**src/rtl/mano_io_pkg.sv**
```systemverilog
// mano_io_pkg: shared defaults and FSM state encodings for the Mano I/O terminal
package mano_io_pkg;
  localparam int DATA_W_DEF = 8;
  typedef enum logic {IN_EMPTY, IN_FULL} in_state_t;
  typedef enum logic [1:0] {OUT_READY, OUT_BUSY, OUT_SEND} out_state_t;
endpackage

```
**src/rtl/mano_io_if.sv**
```systemverilog
// mano_io_if: CPU and host handshake signals of the Mano I/O terminal
interface mano_io_if #(parameter int DATA_W = 8);
  logic [DATA_W-1:0] host_in_data;
  logic              host_in_valid;
  logic              host_in_ready;
  logic [DATA_W-1:0] inpr;
  logic              fgi;
  logic              cpu_inp;
  logic [DATA_W-1:0] outr;
  logic              cpu_out;
  logic              fgo;
  logic [DATA_W-1:0] host_out_data;
  logic              host_out_valid;
  logic              host_out_ready;
  logic              ien;
  logic              irq;
  logic              err;
  modport master (
    output host_in_data, host_in_valid, cpu_inp, outr, cpu_out, host_out_ready, ien,
    input  host_in_ready, inpr, fgi, fgo, host_out_data, host_out_valid, irq, err
  );
  modport slave (
    input  host_in_data, host_in_valid, cpu_inp, outr, cpu_out, host_out_ready, ien,
    output host_in_ready, inpr, fgi, fgo, host_out_data, host_out_valid, irq, err
  );
endinterface

```
**src/rtl/mano_io_fifo.sv**
```systemverilog
// io_fifo: synchronous FIFO with guarded push/pop and same-cycle push+pop
module io_fifo #(
  parameter int W     = 8,
  parameter int DEPTH = 4
) (
  input  logic         clk,
  input  logic         rst,
  input  logic         push,
  input  logic         pop,
  input  logic [W-1:0] din,
  output logic [W-1:0] dout,
  output logic         full,
  output logic         empty
);
  localparam int AW = $clog2(DEPTH);
  logic [W-1:0]  mem [DEPTH];
  logic [AW-1:0] wr, rd;
  logic [AW:0]   count;
  logic          push_ok, pop_ok;
  assign full    = count == (AW+1)'(DEPTH);
  assign empty   = count == '0;
  assign push_ok = push && !full;
  assign pop_ok  = pop && !empty;
  assign dout    = mem[rd];
  always_ff @(posedge clk) begin
    if (rst) begin
      wr    <= '0;
      rd    <= '0;
      count <= '0;
    end else begin
      if (push_ok) begin
        mem[wr] <= din;
        wr      <= wr + 1'b1;
      end
      if (pop_ok) rd <= rd + 1'b1;
      count <= count + (AW+1)'(push_ok) - (AW+1)'(pop_ok);
    end
  end
endmodule

```
**src/rtl/mano_io_device.sv**
```systemverilog
// mano_io_device: device end of the Mano INPR/FGI and OUTR/FGO handshakes with interrupt request
module mano_io_device
  import mano_io_pkg::*;
#(
  parameter int DATA_W     = DATA_W_DEF,
  parameter int FIFO_DEPTH = 4,
  parameter int OUT_DELAY  = 3
) (
  input logic      clk,
  input logic      rst,
  mano_io_if.slave io
);
  localparam int CW = OUT_DELAY > 1 ? $clog2(OUT_DELAY) : 1;
  in_state_t   in_st;
  out_state_t  out_st;
  logic [CW-1:0]     cnt;
  logic [DATA_W-1:0] head;
  logic              full, empty, pop;
  assign pop = in_st == IN_EMPTY && !empty;
  io_fifo #(.W(DATA_W), .DEPTH(FIFO_DEPTH)) u_fifo (
    .clk   (clk),
    .rst   (rst),
    .push  (io.host_in_valid),
    .pop   (pop),
    .din   (io.host_in_data),
    .dout  (head),
    .full  (full),
    .empty (empty)
  );
  assign io.host_in_ready  = !full;
  assign io.fgi            = in_st == IN_FULL;
  assign io.fgo            = out_st == OUT_READY;
  assign io.host_out_valid = out_st == OUT_SEND;
  assign io.irq            = io.ien & (io.fgi | io.fgo);
  // A consumed byte leaves fgi low for one cycle before the next head is loaded
  always_ff @(posedge clk) begin
    if (rst) begin
      in_st   <= IN_EMPTY;
      io.inpr <= '0;
    end else if (pop) begin
      in_st   <= IN_FULL;
      io.inpr <= head;
    end else if (in_st == IN_FULL && io.cpu_inp) begin
      in_st <= IN_EMPTY;
    end
  end
  always_ff @(posedge clk) begin
    if (rst) begin
      out_st           <= OUT_READY;
      cnt              <= '0;
      io.host_out_data <= '0;
    end else begin
      case (out_st)
        OUT_READY: if (io.cpu_out) begin
          out_st           <= OUT_BUSY;
          cnt              <= CW'(OUT_DELAY - 1);
          io.host_out_data <= io.outr;
        end
        OUT_BUSY: if (cnt == '0) out_st <= OUT_SEND; else cnt <= cnt - 1'b1;
        OUT_SEND: if (io.host_out_ready) out_st <= OUT_READY;
        default:  out_st <= OUT_READY;
      endcase
    end
  end
  always_ff @(posedge clk) begin
    if (rst) io.err <= 1'b0;
    else if ((io.cpu_inp && in_st == IN_EMPTY) || (io.cpu_out && out_st != OUT_READY)) io.err <= 1'b1;
  end
endmodule

```
**src/flat_wrapper.sv**
```systemverilog
// flat-port wrapper written by rule: the top's interface ports become plain ports
module mano_io_device_flat import mano_io_pkg::*;
#(
  parameter int DATA_W     = DATA_W_DEF,
  parameter int FIFO_DEPTH = 4,
  parameter int OUT_DELAY  = 3
)
  (clk, rst, io_host_in_data, io_host_in_valid, io_cpu_inp, io_outr, io_cpu_out, io_host_out_ready, io_ien, io_host_in_ready, io_inpr, io_fgi, io_fgo, io_host_out_data, io_host_out_valid, io_irq, io_err);
  mano_io_if #(.DATA_W(DATA_W)) io_i ();
  input logic clk;
  input logic rst;
  input wire logic [$bits(io_i.host_in_data)-1:0] io_host_in_data;
  input wire logic [$bits(io_i.host_in_valid)-1:0] io_host_in_valid;
  input wire logic [$bits(io_i.cpu_inp)-1:0] io_cpu_inp;
  input wire logic [$bits(io_i.outr)-1:0] io_outr;
  input wire logic [$bits(io_i.cpu_out)-1:0] io_cpu_out;
  input wire logic [$bits(io_i.host_out_ready)-1:0] io_host_out_ready;
  input wire logic [$bits(io_i.ien)-1:0] io_ien;
  output wire logic [$bits(io_i.host_in_ready)-1:0] io_host_in_ready;
  output wire logic [$bits(io_i.inpr)-1:0] io_inpr;
  output wire logic [$bits(io_i.fgi)-1:0] io_fgi;
  output wire logic [$bits(io_i.fgo)-1:0] io_fgo;
  output wire logic [$bits(io_i.host_out_data)-1:0] io_host_out_data;
  output wire logic [$bits(io_i.host_out_valid)-1:0] io_host_out_valid;
  output wire logic [$bits(io_i.irq)-1:0] io_irq;
  output wire logic [$bits(io_i.err)-1:0] io_err;
  assign io_i.host_in_data = io_host_in_data;
  assign io_i.host_in_valid = io_host_in_valid;
  assign io_i.cpu_inp = io_cpu_inp;
  assign io_i.outr = io_outr;
  assign io_i.cpu_out = io_cpu_out;
  assign io_i.host_out_ready = io_host_out_ready;
  assign io_i.ien = io_ien;
  assign io_host_in_ready = io_i.host_in_ready;
  assign io_inpr = io_i.inpr;
  assign io_fgi = io_i.fgi;
  assign io_fgo = io_i.fgo;
  assign io_host_out_data = io_i.host_out_data;
  assign io_host_out_valid = io_i.host_out_valid;
  assign io_irq = io_i.irq;
  assign io_err = io_i.err;
  mano_io_device #(.DATA_W(DATA_W), .FIFO_DEPTH(FIFO_DEPTH), .OUT_DELAY(OUT_DELAY)) u_core (.clk(clk), .rst(rst), .io(io_i));
endmodule
```
**config.mk**
```make
export PLATFORM = ihp-sg13g2
export DESIGN_NAME = mano_io_device_flat
export DESIGN_NICKNAME = d
export VERILOG_FILES = /design/src/rtl/mano_io_pkg.sv /design/src/rtl/mano_io_if.sv /design/src/rtl/mano_io_fifo.sv /design/src/rtl/mano_io_device.sv /design/src/flat_wrapper.sv
export SDC_FILE = /design/constraint.sdc
export NUM_CORES = 1
export LEC_CHECK = 0
export BUFFER_PORTS_ARGS = -buffer_cell sg13g2_buf_2
export CAP_MARGIN = 20
export CORE_MARGIN = 20
export CORE_UTILIZATION = 50
export CTS_CLUSTER_DIAMETER = 200
export DETAILED_ROUTE_END_ITERATION = 8
export PLACE_DENSITY = 0.7
export SETUP_SLACK_MARGIN = 0.05
export SYNTH_ARGS = -nofsm -noshare
export SYNTH_HDL_FRONTEND = slang
export SYNTH_HIERARCHICAL = 1
export SYNTH_SLANG_ARGS = --single-unit
export TNS_END_PERCENT = 1
```
**constraint.sdc**
```tcl
create_clock -name clk -period 1.4 [get_ports clk]
set_input_delay 0.14 -clock clk [delete_from_list [all_inputs] [get_ports clk]]
set_output_delay 0.14 -clock clk [all_outputs]
set_load 0.02 [all_outputs]
```
==> results of run 1 <==
==> per-layer routing <==
layer	vias up	track usage	share of wire
Metal1	1077	-	-
Metal2	816	0.1463	0.52
Metal3	10	0.09915	0.47
Metal4	0	0	0.0041
Metal5	-	0	0
==> registers in the layout, summed over array words and instances, names as in the netlist, named ones only <==
register	flops
u_core/u_fifo/mem	32
u_core/io.host_out_data	8
u_core/io.inpr	8
u_core/u_fifo/count	3
u_core/cnt	2
u_core/out_st	2
u_core/u_fifo/rd	2
u_core/u_fifo/wr	2
u_core/io.err	1
u_core/io.fgi	1
==> area by class of cell <==
class	instances	area share
Clock inverter	1	0.0008258
Tie cell	63	0.06936
Inverter	6	0.005780
Multi-Input combinational cell	154	0.3072
Sequential cell	63	0.4682
Clock buffer	17	0.05945
Timing Repair Buffer	62	0.08918
==> kinds of logic (layout without fill, tap and decap cells) <==
logic type,Yosys count,count (layout)
compound gates,25,25
other cells,2,63
simple gates,77,77
buf+inv,17,86
mux,49,49
xor+xnor,3,3
flops,63,63
==> through the flow <==
step / utilization / power [mW] / cell area, um2 / instances
CTS: 0.6465 / 4.916 / 6526 / 362
detailed placement: 0.6039 / 3.551 / 6096 / 342
floorplan: - / 3.392 / 5761 / 297
global placement: 0.6039 / 3.532 / 6096 / 342
global route: 0.6529 / 5.066 / 6592 / 366
finish: 0.6529 / 4.882 / 6592 / 366
==> final timing paths <==
check | to | slack, ps | depth (start not counted)
worst max register to register | u_core/u_fifo/count[2] | 170 | 7
worst max-delay path | u_core/u_fifo/count[2] | 170 | 7
worst min register to register | u_core/io.inpr[5] | 300 | 2
worst min-delay path | u_core/io.err | 10 | 3
==> placed cells by master (no fill, tap or decap), types with 8 or more instances in the layout <==
cell type and instances:
a21oi_1 16, buf_1 10, buf_2 46, buf_8 16, dfrbpq_1 63, mux2_1 41, mux4_1 8, nand2_1 17
nor2_1 12, nor2b_1 21, o21ai_1 8, tiehi 63
==> worst max-delay path, cell delays in order (launching register included) <==
cell	delay (ps)
dfrbpq_1	230
nor3_1	190
or2_1	160
inv_4	50
inv_1	80
and3_1	170
nor2_1	50
nor4_1	140
==> power by group through the flow <==
stage	combinational (mW)	sequential (mW)	clock [mW]
2_1_floorplan	0.395	3.00	0
3_3_place_gp	0.527	3.00	0
3_5_place_dp	0.538	3.01	0
4_1_cts	0.544	2.99	1.38
5_1_grt	0.595	3.01	1.46
6_report	0.544	2.99	1.35
==> results.toml, run 1 <==
[pwr]
comb_power_share = 0.111
clockPowerShare = 0.277
p_switching_mw = 0.8352
p_int_mw = 4.047
seqPwrFrac = 0.612
p_leak_nw = 261.4
vdd_drop_max_v = 0.005472
powerDensity_nw_per_um2 = 740.7
switching_share = 0.1711

[place]
port_buffers = 44
dpl.hpwl_um = 6226
preCtsSetupSlack_ps = 201.7
routabilityCongestion = 0.4707

[worst_setup_path]
worstPathMaxFanout = 7
reg2reg_from = "u_core/u_fifo/count[2]"
start_kind = "flip-flop"
arrival_ps = 1420
path_class = "flip-flop to flip-flop"
end_kind = "flip-flop"
crit_required_ps = 1590
startpoint = "u_core/u_fifo/count[2]"

[die]
top_level_ports = 45
die_height_um = 143.1
die_w_um = 143.1
num_rows = 26
start_util = 0.5268
tap_cells = 0
fp.coreArea_um2 = 10100
die_area_um2 = 20490

[finish]
fillCellCount = 476
final_nets = 390
area_growth_pct = 23.95
n_antenna_cell = 0
final-seq-area_um2 = 3086
multi_input_area_um2 = 2025
final_layout_size_suffix_gt1_frac = 0.1913

[logic_synthesis]
yosys.cell_types.count = 34
yosysWarningCount = 5
yosysMostFrequentCell = "dfrbpq_1"
synth-main-ff-cell = "dfrbpq_1"
postSynthAreaPerCell_um2 = 22.53
synth_compound_gate_area_share = 0.04367
synth-seq-cells = 63
synth_comb_area_leader = "multiplexers"
synth.area.mux_share = 0.1972
synth_simple_gate_area_share = 0.1317
synth_xor_area_frac = 0.008188
syn_area_um2 = 5318
synth_area_leaders = "dfrbpq_1, mux2_1, mux4_1, nor2b_1, a21oi_1"
ys_top_cells_by_count = "dfrbpq_1, mux2_1, nor2b_1"
synth_top_area_share = 0.5803
netlist_instances = 236
synth_top_area_cell = "dfrbpq_1"
synth-seq-area-share = 0.5803

[run_status]
violations = "fanout limit"
status = "finished, violations left"

[route]
dr_wl_metal4_um = 34
drt_pass1_iterations = 4
drt_iter0_markers = 95
wl_um = 8340
drcViolationCount = 0
ant_nets = 0
via_per_inst = 5.199
wl_metal2_um = 4376
wl_per_cell_um = 22.79
vias = 1903
metal3_length_um = 3929

[clock_tree]
numCtsBuffers = 17
insertion_delay_ps = 330
cts.path.max_buffers = 2
post_cts_hold_buffer_count = 2
cts_tree = "built"
clkSlewWorstSetupHoldPaths_ps = 30
h-tree-depth = 4
cts_setup_buffers = 0
cts_resized = 0
cts_root_buf = "buf_4"
cts.sinks = 63

[global_routing]
grt_pass1_wl_um = 13040
antenna_found_initial = 0
overflow = 0
track_usage = 0.06002
grt_start_max_net_pins = 17
grt_pass1_vias = 2079

[sta]
final.setup.worst_slack_ps = 174.4
fin_crit_ps = 1226
whs_ps = 14.05
period_share = 0.8754
drv_slew = 0
setup_viol = 0
worstMarginPinSlew_ps = 317.4
drv_fanout = 1
finClkSkew_ps = 2.600
slew-limit-headroom = 0.8734
rsz0062_at_grt = "no"
fin_tns_setup_ps = 0
hold_viol_final = 0
fmaxAchievable_mhz = 815.9

[worst_hold_path]
hp-class = "input port to flip-flop"
hp-start = "io_cpu_out"

[run]
drv_cap = 0
Power figures use the tool's default switching activity.
==> inputs of run 2 (changes only) <==
CORE_MARGIN = 22   (was 20)
CTS_BUF_LIST = sg13g2_buf_8 sg13g2_buf_16   (was unset)
==> results.toml, run 2 (synthesis results as in run 1) <==
[run_status]
status = "finished, violations left"
violations = "fanout limit"

[pwr]
p_switching_mw = 0.9805
vdd_drop_max_v = 0.006683
p_leak_nw = 275.2
comb_power_share = 0.092
powerDensity_nw_per_um2 = 853.6
clockPowerShare = 0.399
switching_share = 0.1670
report.power.total_mw = 5.870
seqPwrFrac = 0.509
p_int_mw = 4.889

[worst_setup_path]
crit_required_ps = 1570
reg2reg_depth = 8
end_kind = "flip-flop"
cpPeakStageDelay_ps = 250
reg2reg_to = "u_core/u_fifo/count[0]"
crit_path_top_delay_cell = "dfrbpq_1"
crit_family = "simple AND/OR/NAND/NOR gates"
r2r_slack_ps = 150
path_class = "flip-flop to flip-flop"
path_cells = "nor3_2 -> or2_1 -> inv_4 -> buf_1 -> mux2_1 -> nor2_1 -> or3_2 -> a21oi_1"
reg2reg_from = "u_core/u_fifo/count[2]"
worstPathMaxFanout = 8
arrival_ps = 1410
start_kind = "flip-flop"
worst-path-buf-inv = 2

[route]
vias = 1917
dr_wl_metal4_um = 70
ant_nets = 0
top_layer = "Metal5"
wl_per_cell_um = 23.22
metal3_length_um = 3856
drt_iter0_markers = 77
wl_um = 8407
wl_metal2_um = 4464
drt_pass1_iterations = 4
drcViolationCount = 0
via_per_inst = 5.296

[sta]
fmaxAchievable_mhz = 801.4
drv_fanout = 1
fin_crit_ps = 1248
slew-limit-headroom = 0.8891
worstMarginPinSlew_ps = 278.1
finClkSkew_ps = 3.215
period_share = 0.8912
setup_viol = 0
hold_viol_final = 0
rsz0062_at_grt = "no"
drv_slew = 0
fin_tns_setup_ps = 0

[finish]
reg.largest.list = "u_core/u_fifo/mem (32), u_core/io.host_out_data (8), u_core/io.inpr (8)"
area_growth_pct = 29.31
largest-register = "u_core/u_fifo/mem"
final-seq-area_um2 = 3086
final_nets = 386
final_layout_size_suffix_gt1_frac = 0.2017
largest_reg_flops = 32
multi_input_area_um2 = 2032
fillCellCount = 496
final_cell_mix = "dfrbpq_1, tiehi, buf_2"
n_antenna_cell = 0

[die]
top_level_ports = 45
die_area_um2 = 21650
start_util = 0.5073
die_w_um = 147.1
fp.coreArea_um2 = 10480
tap_cells = 0
num_rows = 27
die_height_um = 147.1

[global_routing]
grt_start_max_net_pins = 17
overflow = 0
grt_pass1_wl_um = 13030
antenna_found_initial = 0
grt_pass1_vias = 2069
track_usage = 0.05617

[worst_hold_path]
hp-class = "input port to flip-flop"
holdPathEnd = "u_core/u_fifo/wr[0]"
hp-start = "rst"
holdPathStages = 2

[clock_tree]
cts_tree = "built"
cts.sinks = 63
cts.path.max_buffers = 2
h-tree-depth = 4
numCtsBuffers = 17
cts_root_buf = "buf_8"
clkSlewWorstSetupHoldPaths_ps = 30
insertion_delay_ps = 290

[run]
drv_cap = 0

[place]
routabilityCongestion = 0.5792
port_buffers = 44
dpl.hpwl_um = 6219
-- run 2: worst max path at each step --
stage | start | to | slack [ps] | cells past startpoint
finish | u_core/u_fifo/count[2] | u_core/u_fifo/count[0] | 150 | 8
CTS | u_core/u_fifo/count[2] | u_core/u_fifo/count[2] | 110 | 7
detailed placement | u_core/u_fifo/count[2] | u_core/u_fifo/count[2] | 130 | 7
global placement | u_core/u_fifo/count[2] | u_core/u_fifo/count[0] | 200 | 8
floorplan | u_core/u_fifo/count[1] | u_core/u_fifo/count[2] | 190 | 9
global route | u_core/u_fifo/count[2] | u_core/u_fifo/count[2] | 60 | 7
-- run 2: layer usage --
metal,GRT usage,vias up
Metal1,-,1074
Metal2,0.1417,824
Metal5,0,-
Metal3,0.08922,16
Metal4,0,3
-- run 2: worst register-to-register path, stage by stage (launching register included) --
cell and delay [ps]:
dfrbpq_1 250, nor3_2 90, or2_1 170, inv_4 60
buf_1 160, mux2_1 130, nor2_1 40, or3_2 180
a21oi_1 60
-- run 2: area by class of cell --
cell class              instances  share of cell area
inverters                       6            0.005541
clock buffers                  17              0.1090
flip-flops and latches         63              0.4488
repair buffers                 58             0.07388
tie cells                      63             0.06649
clock inverters                 1           0.0007916
multi-input cells             154              0.2955
-- run 2: per-stage QoR --
| stage | hold slack (ps) | area (um2) | setup WS (ps) | utilization | cells |
|---|---|---|---|---|---|
| finish | 21.58 | 6877 | 152.3 | 0.6559 | 362 |
| global route | 26.60 | 6877 | 61.80 | 0.6559 | 362 |
| CTS | 11.21 | 6869 | 108.9 | 0.6552 | 362 |
| detailed placement | 294.0 | 6115 | 135.0 | 0.5832 | 344 |
| global placement | 287.0 | 6115 | 196.5 | 0.5832 | 344 |
| floorplan | 251.5 | 5761 | 190.2 | - | 297 |
-- run 2: power groups by stage --
| stage | logic (mW) | clock network (mW) | registers, mW |
|---|---|---|---|
| floorplan | 0.395 | 0 | 3.00 |
| global placement | 0.530 | 0 | 3.00 |
| detailed placement | 0.541 | 0 | 3.01 |
| CTS | 0.548 | 2.37 | 2.99 |
| global route | 0.596 | 2.44 | 3.02 |
| finish | 0.541 | 2.34 | 2.99 |
-- run 2: what timing repair did --
item                       in CTS  in global routing
setup endpoints to repair       0                  3
setup buffers                   0                  0
hold buffers                    0                  0
resized for setup               0                  1
